`config.mk`:
```
export PLATFORM = ihp-sg13g2
export DESIGN_NAME = width_16to8
export DESIGN_NICKNAME = d
export VERILOG_FILES = /design/src/rtl/width_16to8.sv
export SDC_FILE = /design/constraint.sdc
export NUM_CORES = 1
export LEC_CHECK = 0
export ABC_AREA = 1
export BUFFER_PORTS_ARGS = -buffer_cell sg13g2_buf_2
export CORE_MARGIN = 25
export CORE_UTILIZATION = 45
export DETAILED_ROUTE_END_ITERATION = 6
export GPL_TIMING_DRIVEN = 0
export HOLD_SLACK_MARGIN = 0.12
export PLACE_DENSITY = 0.83
export RECOVER_POWER = 50
export SLEW_MARGIN = 25
export SYNTH_ARGS = -nofsm -noshare
export SYNTH_HDL_FRONTEND = slang
export SYNTH_SLANG_ARGS = --single-unit
```
`constraint.sdc`:
```
create_clock -name clk -period 2.38 [get_ports clk]
set_input_delay 0.119 -clock clk [delete_from_list [all_inputs] [get_ports clk]]
set_output_delay 0.119 -clock clk [all_outputs]
set_load 0.01 [all_outputs]
```
`src/rtl/width_16to8.sv`:
```
// width_16to8: unpacks each 16-bit word into two consecutive 8-bit bytes with valid/ready on both sides
module width_16to8 #(
  parameter bit MSB_FIRST = 1'b1
) (
  input  logic        clk,
  input  logic        rst,
  input  logic        valid_in,
  input  logic [15:0] data_in,
  output logic        ready_in,
  output logic        valid_out,
  output logic [7:0]  data_out,
  output logic        last_out,
  input  logic        ready_out
);
  typedef enum logic [1:0] {IDLE, SEND_HI, SEND_LO} state_t;
  state_t state;
  logic [15:0] word;
  logic accept, xfer;
  logic [7:0] first_byte, second_byte;
  assign xfer = valid_out && ready_out;
  // SEND_LO always has valid_out=1, so ready_out here means the second byte leaves this cycle
  assign ready_in = !rst && (state == IDLE || (state == SEND_LO && ready_out));
  assign accept = valid_in && ready_in;
  assign first_byte = MSB_FIRST ? data_in[15:8] : data_in[7:0];
  assign second_byte = MSB_FIRST ? word[7:0] : word[15:8];
  always_ff @(posedge clk) begin
    if (rst) begin
      state <= IDLE;
      valid_out <= 1'b0;
      data_out <= 8'h00;
      last_out <= 1'b0;
      word <= 16'h0000;
    end else if (accept) begin
      word <= data_in;
      data_out <= first_byte;
      last_out <= 1'b0;
      valid_out <= 1'b1;
      state <= SEND_HI;
    end else if (state == SEND_HI && xfer) begin
      data_out <= second_byte;
      last_out <= 1'b1;
      state <= SEND_LO;
    end else if (state == SEND_LO && xfer) begin
      valid_out <= 1'b0;
      last_out <= 1'b0;
      state <= IDLE;
    end
  end
endmodule

```
# Word-level counts from Yosys, hierarchy flattened
# Cells that the tools add are included.
# W data, S select, Z words.
[totals]
elab_cells = 33
input_bits = 20
regBits = 20
[op_classes]
n_reduce_logical = 15
eq_ne = 3
muxes = 9
[op_table]
columns = ["operator", "count"]
rows = [
  ["$mux W8", 2],
  ["$logic_and A1 B1 Y1", 6],
  ["$reduce_bool A2 Y1", 3],
  ["$mux W1", 5],
  ["$mux W2", 2],
  ["$reduce_bool A3 Y1", 1],
  ["$eq A2 B1 Y1 const B", 1],
  ["$eq A2 B2 Y1 const B", 1],
  ["$logic_not A2 Y1", 1],
  ["$ne A2 B2 Y1 const B", 1],
  ["$reduce_and A2 Y1", 1],
  ["$reduce_or A2 Y1", 1],
  ["$logic_not A1 Y1", 1],
  ["$logic_or A1 B1 Y1", 1],
]

# Logic depth before layout (Yosys ltp)
# Gate-level depths: netlist of the first run.
[depth]
word_depth = 7
mapped_depth = 9

# Least setup slack after synthesis of the first run
# No wires, ideal clock.
[synth_timing]
kind = "register -> register"
startpoint = "reg, netlist name last_out"
endpoint = "reg data_out[0]"
arrival_time_ns = 0.715
required_time_ns = 2.262
slack_ns = 1.547
path_stages_with_launch = 9
period_less_slack_ns = 0.833
path_cell_list = "dfrbpq_1 > nand2_1 > nand3_1 > buf_8 > buf_16 > nand3_1 > nand2_1 > nor2b_1 > nor2b_1"
[synth_rtl]
columns = ["item", "line_no", "source"]
rows = [
  ["end signal, assigned", "35", "data_out <= first_byte;"],
  ["end signal, assigned", "40", "data_out <= second_byte;"],
  ["end, declared", "11", "output logic [7:0] data_out,"],
]

# Final worst setup path of the first run
[layout_timing]
startpoint = "in rst"
endpoint = "reg data_out[2]"
[layout_between]
elab_chain_cells = 4
word_cells_on_any_way = 5
cone_classes = "mux: 1; reduce/logical: 4"
[layout_rtl]
columns = ["item", "line_no", "source"]
rows = [
  ["start, declared", "6", "input logic rst,"],
  ["$logic_not A1 Y1", "22", "assign ready_in = !rst && (state == IDLE || (state == SEND_LO && ready_out));"],
  ["$logic_and A1 B1 Y1", "22", ""],
  ["$logic_and A1 B1 Y1", "23", "assign accept = valid_in && ready_in;"],
  ["$mux W8 / $reduce_bool A2 Y1 (equally long branches)", "n/a", ""],
]
# Parallel ways exist; a longest one is shown, timed or not.
# A chain may end at the register's enable or synchronous reset.

==> results of run 1 <==
[critical path, stage by stage]
cell           delay [ns]
dlygate4sd3_1        0.36
buf_1                0.10
nor2_1               0.09
nand3_1              0.09
buf_1                0.19
dlygate4sd3_1        0.47
buf_1                0.15
nand3_1              0.06
nor2b_1              0.11
nor2b_1              0.04
[power by group through the flow]
stage	logic, mW	registers [mW]	clock network [mW]
2_1_floorplan	0.0412	0.461	0
3_3_place_gp	0.0663	0.460	0
3_5_place_dp	0.0704	0.461	0
4_1_cts	0.0796	0.454	0.114
5_1_grt	0.0824	0.454	0.127
6_report	0.0737	0.453	0.112
[how the worst min path moves through the flow]
stage               slack, ns          end   startpoint
detailed placement       0.28     last_out          rst
global placement         0.27     last_out          rst
global route             0.12  data_out[3]  data_in[11]
finish                   0.12  data_out[3]  data_in[11]
CTS                      0.12  data_out[3]  data_in[11]
floorplan                0.18     last_out          rst
[layer usage]
metal | global-route usage [%] | vias up | routed length [µm]
Metal5 | 0 | - | 0
Metal4 | 0.300 | 0 | 174
Metal3 | 5.88 | 22 | 1390
Metal2 | 13.6 | 386 | 2390
Metal1 | - | 502 | -
[cell families (layout without fill, tap and decap cells)]
family          count (synthesis)  count (layout)  share of synthesized area, %
flops                          19              19                          51.1
buf+inv                        10              61                          9.36
simple gates                   72              72                          32.7
other cells                     1              19                         0.398
compound gates                 13              13                          6.47
[stage by stage]
step                area [µm²]  hold WS [ns]  setup WS [ns]
floorplan                 1950         0.178           1.55
global placement          2220         0.270           1.50
detailed placement        2270         0.279           1.24
CTS                       2470         0.124           1.13
global route              2410         0.123          0.596
finish                    2410         0.121          0.694
[cell usage after synthesis (all sizes together)]
cell type and count:
nand2 37, buf 5, or3 1, nand3 15, nor2b 14, and2 1, nor2 3, dfrbpq 19
tiehi 1, o21ai 1, nor3 1, inv 5, a21oi 12
[final cells by class]
type                            count  area (µm²)  area share (%)
Buffer                              5        99.8            4.15
Clock buffer                        5        45.4            1.89
Clock inverter                      1        5.44           0.226
Inverter                            5        34.5            1.43
Multi-Input combinational cell     85         709            29.5
Sequential cell                    19         931            38.7
Tie cell                           19         138            5.73
Timing Repair Buffer               45         443            18.4
[flip-flops by register name, summed over array words and instances, names as in the netlist]
register,flops
last_out,1
valid_out,1
data_out,8
state,1
word,8
==> impl_results.md, run 1 <==
- Post-synthesis sequential area ratio: 51.1%
- Synth Instances: 115
- I/O pins: 31
- Sequential group share of total power: 70.9%
- Status: completed
- Sw power: 0.109 mW
- Gr usage total: 4.68%
- Die height: 114 µm
- WP data arrival: 1.78 ns
- Syn Std Cell Area: 0.00182 mm²
- CP Capture Type: flop
- Post-Syn Area per Cell: 15.8 µm²
- Post-cts resize count: 0
- Die span in x: 114 µm
- Leak: 100 nW
- Startpoint types: input port
- Clk Latency, worst-skew pair: 0.20 ns
- Yosys reg bits: 19
- CTS buffer count: 5
- Ranking of synthesized cells by area: dfrbpq_1, nand2_1, nand3_1
- Max cap viols: 0
- Distinct cells, synth: 20
- Die Footprint: 0.0129 mm²
- DR vias: 910
- Total power: 0.639 mW
- Largest net degree at the start of global routing: 9
- Worst setup path endpoint: data_out[2]
- CP startpoint: rst
- Final slew viol count: 0
- # DRC: 0
- Worst r2r src: last_out
- First-pass GRT wire length: 6270 µm
- Fillers: 204
- CTS Sinks: 19
- Reg2reg end: data_out[2]
- Fin cells: 184
- Starting Density: 47.9%
- Synthesis Warnings: 1
- RSZ-0062 raised after global routing: false
- FF-to-FF setup slack: 0.83 ns
- Hold-fix buffers at CTS: 9
- Vias in the first global route: 979
- Core ar.: 0.00380 mm²
- Setup TNS: 0 ns
- Worst slew margin: 91.2%
- Cell taking the most area after synthesis: dfrbpq_1
- Final setup viols: 0
- # Taps: 0
- Clock Tree Buf Depth: 2
- CP Class: in -> reg
- GR Overflow Total: 0
- Layout area overhead: 32.1%
- Max-fanout violation count: 0
- Tmin final: 1.69 ns
- Final WL: 3950 µm
- Initial antenna violation count: 0
- PD cells: 266 mW/mm²
- Sw Share: 17.0%
- Routed Antenna Nets: 0
- Critical path required time: 2.48 ns
- CTS tree: done
- Worst Max-Slew Pin Slew: 0.221 ns
- Logic gate share of total power: 11.5%
- Diodes inserted: 0
- Highest clock rate: 0.593 GHz
- Clock share of power: 17.6%
- Placed insts: 169
- Fin nets: 205
- Crit-path max FO: 8
- Starting DRC count in detailed routing: 85
- CTS root buffer: buf_2
- Maximum vdd drop: 1.61 mV
- Share of the synthesized area in the top cell type: 51.1%
- Final period utilization: 70.8%
- Drt pass-1 iters: 4
- Vias per std cell: 4.95
- Num rows: 16
- FF-to-FF path depth: 8
- Internal: 0.530 mW
- Final hold violation count: 0
- Hold depth: 3
- HP Class: in -> reg
- Share of cells above drive strength 1: 16.3%
- Post-CTS Setup Bufs: 0
- Clock transition at path regs: 0.07 ns
- Fin util: 63.3%
- Buffers on Ports: 30
- Detail Placement HPWL: 3230 µm
- Most common cell after layout, fill and taps aside: nand2_1
- Routed len/inst: 21.5 µm
- Commonest non-fill, non-tap cells in the layout: nand2_1, buf_2, buf_1, dfrbpq_1, tiehi
- Final GP Congestion: 0.499
- H-Tree Depth: 2
- Worst Skew: 0.0131 ns
No activity file was read; power rests on OpenSTA's default activity.
==> run 2: changes to the inputs <==
--- a/config.mk
+++ b/config.mk
@@ -5,14 +5,14 @@
 export SDC_FILE = /design/constraint.sdc
 export NUM_CORES = 1
 export LEC_CHECK = 0
-export ABC_AREA = 1
+export ABC_AREA = 0
 export BUFFER_PORTS_ARGS = -buffer_cell sg13g2_buf_2
 export CORE_MARGIN = 25
 export CORE_UTILIZATION = 45
 export DETAILED_ROUTE_END_ITERATION = 6
 export GPL_TIMING_DRIVEN = 0
 export HOLD_SLACK_MARGIN = 0.12
-export PLACE_DENSITY = 0.83
+export PLACE_DENSITY = 0.86
 export RECOVER_POWER = 50
 export SLEW_MARGIN = 25
 export SYNTH_ARGS = -nofsm -noshare
==> constraint.sdc (replaced) <==
create_clock -name clk -period 1.55 [get_ports clk]
set_input_delay 0.0775 -clock clk [delete_from_list [all_inputs] [get_ports clk]]
set_output_delay 0.0775 -clock clk [all_outputs]
set_load 0.01 [all_outputs]
==> impl_results.md, run 2 <==
- Hold depth: 3 (unchanged)
- Highest clock rate: 0.782 GHz
- CP cell instances: nor2b_1 -> or4_1 -> buf_4 -> buf_1 -> buf_1 -> a21oi_1
- Setup TNS: 0 ns (unchanged)
- Syn Std Cell Area: 0.00182 mm² (-0.30%)
- CTS buffer count: 5 (unchanged)
- Commonest non-fill, non-tap cells in the layout: buf_2, inv_1, dfrbpq_1, tiehi, nand2_1
- WL Metal3: 1460 µm (+5.4%)
- Vias in the first global route: 915 (-6.5%)
- First-pass GRT wire length: 5980 µm (-4.6%)
- Starting DRC count in detailed routing: 70 (-18%)
- Starting Density: 47.8% (-0.14 points)
- CP Class: reg -> reg
- HP Class: in -> reg
- Clock share of power: 16.4% (-1.2 points)
- Final hold violation count: 0 (unchanged)
- PD cells: 401 mW/mm² (+51%)
- DRT Metal2 WL: 2440 µm (+2.3%)
- Final GP Congestion: 0.504 (+1.1%)
- Synthesis Warnings: 1 (unchanged)
- Slowest CP cell: dfrbpq_1
- Critical path required time: 1.61 ns (-0.87 ns)
- Detail Placement HPWL: 2950 µm (-8.5%)
- Initial antenna violation count: 0 (unchanged)
- Final slew viol count: 0 (unchanged)
- Startpoint types: flop
- Die Footprint: 0.0129 mm² (-0.17%)
- Worst Skew: 0.00719 ns (-0.00589 ns)
- CTS tree: done
- Primary FF master, synth: dfrbpq_1
- Layout area overhead: 38.7%
- Max cap viols: 0 (unchanged)
- Post-CTS Setup Bufs: 0 (unchanged)
- FF-to-FF path depth: 6 (-2)
- Largest regs: data_out x8, word x8
- I/O pins: 31 (unchanged)
- Fillers: 188 (-7.8%)
- Min-Delay Endpoint: word[7]
- Num rows: 16 (unchanged)
- Yosys reg bits: 19 (unchanged)
- Synth Instances: 108 (-6.1%)
- Logic gate share of total power: 13.7% (+2.2 points)
- Largest net degree at the start of global routing: 9 (unchanged)
- Most common cell after layout, fill and taps aside: buf_2
- Routed len/inst: 22.2 µm (+3.2%)
- WP data arrival: 1.34 ns (-0.44 ns)
- Internal: 0.831 mW (+57%)
- # DRC: 0 (unchanged)
- Distinct cells, synth: 21 (+5.0%)
- Fin util: 66.2% (+3.0 points)
- Status: completed
- Final setup viols: 0 (unchanged)
- H-Tree Depth: 2 (unchanged)
- Hold_ws: 0.137 ns (+0.0157 ns)
- FF-to-FF setup slack: 0.27 ns (-0.56 ns)
- Vias per std cell: 5.08 (+2.7%)
- Sequential group share of total power: 69.9% (-1.0 points)
- Sw power: 0.178 mW (+64%)
- Final WL: 4030 µm (+2.1%)
- Maximum vdd drop: 2.58 mV (+60%)
- Routed Antenna Nets: 0 (unchanged)
- Post-Syn Area per Cell: 16.8 µm² (+6.2%)
- Clock transition at path regs: 0.06 ns (about the same)
- DR vias: 924 (+1.5%)
- Die height: 114 µm (about the same)
- Footprint of the multi-input gates: 699 µm² (-1.5%)
- Cell taking the most area after synthesis: dfrbpq_1
- Tmin final: 1.28 ns
- Gr usage total: 4.49% (-0.20 points)
- Clk Latency, worst-skew pair: 0.19 ns (about the same)
- Post-cts resize count: 0 (unchanged)
- Post-synthesis sequential area ratio: 51.2% (+0.15 points)
- Worst r2r src: last_out
- Diodes inserted: 0 (unchanged)
- Crit-path max FO: 8 (unchanged)
- Core ar.: 0.00380 mm² (unchanged)
- Hold Startpoint: rst
- CP Capture Type: flop
- Ranking of synthesized cells by area: dfrbpq_1, mux2_1, a21oi_2
- CTS Sinks: 19 (unchanged)
- RSZ-0062 raised after global routing: false
- CTS root buffer: buf_2
- Metal4 wire length: 126 µm (-28%)
- Most frequent cell on the critical path: buf_1
- Final period utilization: 82.5%
- Clock Tree Buf Depth: 2 (unchanged)
- Die span in x: 114 µm (about the same)
- Fin nets: 203 (-0.98%)
- Max-fanout violation count: 0 (unchanged)
- Sw Share: 17.7% (+0.66 points)
- Leak: 97.0 nW (-3.1%)
- Share of the synthesized area in the top cell type: 51.2% (+0.15 points)
- Buffers on Ports: 30 (unchanged)
- Top post-synthesis cells by count: dfrbpq_1, inv_1, nand2_1
- Reg area: 931 µm² (unchanged)
- GR Overflow Total: 0 (unchanged)
- Worst slew margin: 84.4% (-6.8 points)
- Worst Max-Slew Pin Slew: 0.391 ns (+0.170 ns)
- Total power: 1.01 mW (+58%)
- # Taps: 0 (unchanged)
- Reg2reg end: state[0]
- Share of cells above drive strength 1: 20.3% (+4.0 points)
- CP peak stage delay: 0.25 ns (-0.22 ns)
- Drt pass-1 iters: 4 (unchanged)
## run 2: what timing repair did
| item | in CTS | in global routing |
|---|---|---|
| setup endpoints to repair | 0 | 0 |
| endpoints found under the hold margin | 14 | 2 |
| hold buffers | 14 | 2 |
## run 2: worst max-delay path by stage
stage / startpoint / endpoint / slack [ns] / cells past startpoint
final: last_out / state[0] / 0.27 / 6
after floorplan: valid_out / data_out[0] / 0.59 / 4
after detailed placement: last_out / state[0] / 0.39 / 6
after global placement: state[0] / data_out[2] / 0.49 / 4
after global routing: last_out / state[0] / 0.17 / 6
after CTS: last_out / state[0] / 0.37 / 6
## run 2: power by group through the flow
stage	logic, mW	registers (mW)	clock network, mW
3_3_place_gp	0.110	0.715	0
6_report	0.138	0.706	0.166
4_1_cts	0.140	0.705	0.171
3_5_place_dp	0.117	0.716	0
5_1_grt	0.152	0.707	0.191
2_1_floorplan	0.0651	0.718	0
## run 2: logic make-up (layout without fill, tap and decap cells)
logic type      after synthesis  count (layout)  share of synthesized area, %
simple gates                 26              26                          12.9
other cells                   1              19                         0.400
mux                           8               8                          7.99
buf+inv                      23              79                          9.49
compound gates               31              31                          18.0
flops                        19              19                          51.2
## run 2: critical path: cells and delay by family, from the launching register on
kind                   cells  cell delay (ns)
buffers and inverters      3             0.47
and+or+nand+nor            2             0.31
DFF                        1             0.25
AOI/OAI and AO/OA          1             0.11
## run 2: routing by layer
metal	GRT usage (%)	share of wire (%)	vias to the layer above
Metal5	0	0	-
Metal4	0	3.1	0
Metal1	-	-	496
Metal3	5.82	36	17
Metal2	13.0	61	411
## run 2: through the flow
step | instance area, µm² | setup WS [ns] | std cells
after CTS | 2530 | 0.367 | 180
after global routing | 2520 | 0.174 | 182
final | 2520 | 0.271 | 182
after detailed placement | 2250 | 0.393 | 160
after floorplan | 1950 | 0.595 | 126
after global placement | 2220 | 0.486 | 156
## run 2: area by class of cell
class,count,share of cell area (%)
Sequential cell,19,37.0
Multi-Input combinational cell,65,27.7
Timing Repair Buffer,50,21.6
Tie cell,19,5.48
Inverter,19,4.11
Buffer,4,2.09
Clock buffer,5,1.80
Clock inverter,1,0.216
==> run 3: changes to the inputs <==
==> constraint.sdc (replaced) <==
create_clock -name clk -period 1.1 [get_ports clk]
set_input_delay 0.055 -clock clk [delete_from_list [all_inputs] [get_ports clk]]
set_output_delay 0.055 -clock clk [all_outputs]
set_load 0.01 [all_outputs]
==> impl_results.md, run 3 (synthesized netlist as in run 2, its figures left out) <==
- # DRC: 0 (unchanged)
- Die span in x: 114 µm (unchanged)
- Routed Antenna Nets: 0 (unchanged)
- Final GP Congestion: 0.504 (unchanged)
- Max cap viols: 0 (unchanged)
- Diodes inserted: 0 (unchanged)
- Maximum vdd drop: 3.71 mV (+44%)
- Worst Max-Slew Pin Slew: 0.379 ns (-0.0120 ns)
- Largest regs: data_out x8, word x8
- Most common cell after layout, fill and taps aside: buf_2
- H-Tree Depth: 2 (unchanged)
- Vias per std cell: 5.32 (+4.9%)
- Share of cells above drive strength 1: 22.3% (+2.0 points)
- Fin nets: 209 (+3.0%)
- Fin cells: 188 (+3.3%)
- First-pass GRT wire length: 6270 µm (+4.8%)
- Max-fanout violation count: 0 (unchanged)
- Fillers: 172 (-8.5%)
- CP Class: in -> reg
- Total power: 1.44 mW (+43%)
- Final WL: 4300 µm (+6.6%)
- Metal4 wire length: 244 µm (+94%)
- Startpoint types: input port
- HP Class: in -> reg
- Worst Skew: 0.00603 ns (-0.00117 ns)
- Vias in the first global route: 977 (+6.8%)
- Commonest non-fill, non-tap cells in the layout: buf_2, inv_1, buf_1, tiehi
- I/O pins: 31 (unchanged)
- Num rows: 16 (unchanged)
- Starting Density: 47.8% (unchanged)
- Core ar.: 0.00380 mm² (unchanged)
- Clk Latency, worst-skew pair: 0.19 ns (about the same)
- Reg area: 934 µm² (+0.39%)
- WL Metal3: 1620 µm (+10%)
- Highest clock rate: 0.921 GHz
- Final period utilization: 98.7%
- CP Capture Type: flop
- Status: completed
- Tmin final: 1.09 ns
- Final hold violation count: 0 (unchanged)
- Placed insts: 160 (unchanged)
- Clock transition at path regs: 0.06 ns (about the same)
- Drt pass-1 iters: 4 (unchanged)
- Crit-path max FO: 8 (unchanged)
- Leak: 94.6 nW (-2.5%)
- Hold_ws: 0.159 ns (+0.0222 ns)
- Largest net degree at the start of global routing: 9 (unchanged)
- Clock Tree Buf Depth: 2 (unchanged)
- CTS tree: done
- GR Overflow Total: 0 (unchanged)
- # Taps: 0 (unchanged)
- Die height: 114 µm (unchanged)
- Final slew viol count: 0 (unchanged)
- WP data arrival: 1.16 ns (-0.18 ns)
- DR vias: 1001 (+8.3%)
- Detail Placement HPWL: 2950 µm (unchanged)
- CTS buffer count: 5 (unchanged)
- DRT Metal2 WL: 2430 µm (-0.49%)
- Die Footprint: 0.0129 mm² (unchanged)
- Layout area overhead: 45.1%
- PD cells: 547 mW/mm² (+36%)
- Worst slew margin: 84.9% (+0.48 points)
- Critical path required time: 1.17 ns (-0.44 ns)
- Starting DRC count in detailed routing: 77 (+10%)
- Footprint of the multi-input gates: 702 µm² (+0.52%)
- Area of placed instances: 0.00225 mm² (unchanged)
- Cell area after layout: 0.00263 mm² (+4.6%)
- RSZ-0062 raised after global routing: false
- Final setup viols: 0 (unchanged)
- Uppermost layer routed: Metal5
- CTS root buffer: buf_2
- Buffers on Ports: 30 (unchanged)
- Routed len/inst: 22.9 µm (+3.2%)
- Gr usage total: 4.69% (+0.20 points)
- Initial antenna violation count: 0 (unchanged)
- CTS Sinks: 19 (unchanged)
## run 3: cell types whose count changed in the layout (fill, tap and decap cells not counted), sizes merged
cell and change:
dlygate4sd3 +1, buf +5
## run 3: report_power, final
| group | total (mW) | switching, mW | internal [mW] |
|---|---|---|---|
| Combinational | 0.214 | 0.100 | 0.114 |
| Sequential | 0.996 | 0.0157 | 0.980 |
| Clock | 0.232 | 0.139 | 0.0929 |
| Total | 1.44 | 0.255 | 1.19 |
## run 3: worst max-delay path: stages
cell	delay (ns)
dlygate4sd3_1	0.43
or4_1	0.21
buf_8	0.10
buf_8	0.07
buf_8	0.08
o21ai_1	0.16
a21oi_2	0.05
## run 3: worst paths after layout
check / depth (start not counted) / slack (ns) / start / endpoint
worst max-delay path: 7 / 0.01 / rst / data_out[2]
worst min-delay path: 3 / 0.16 / ready_out / valid_out
worst max register to register: 7 / 0.03 / last_out / data_out[2]
worst min register to register: 2 / 0.31 / word[1] / word[1]
## run 3: timing repair
action	4_1_cts	5_1_grt
pin swaps	1	2
setup endpoints to repair	13	9
hold buffers	17	0
setup buffers	1	5
endpoints found under the hold margin	16	0
resized for setup	3	4
## run 3: final cells by class
type,instances,share of cell area [%]
Sequential cell,19,35.5
Multi-Input combinational cell,65,26.7
Timing Repair Buffer,56,23.8
Tie cell,19,5.23
Inverter,19,3.93
Buffer,4,2.96
Clock buffer,5,1.72
Clock inverter,1,0.207
## run 3: per-stage QoR
step                worst slack [ns]  util (%)  setup TNS [ns]
floorplan                      0.145         -               0
global placement              0.0363      58.3               0
detailed placement           -0.0569      59.1          -0.522
CTS                           0.0132      68.5               0
global route                 0.00822      69.3               0
finish                        0.0145      69.3               0
## run 3: layer usage
metal / vias up / global-route usage (%)
Metal1: 507 / -
Metal2: 451 / 13.3
Metal3: 41 / 6.36
Metal4: 2 / 0
Metal5: - / 0
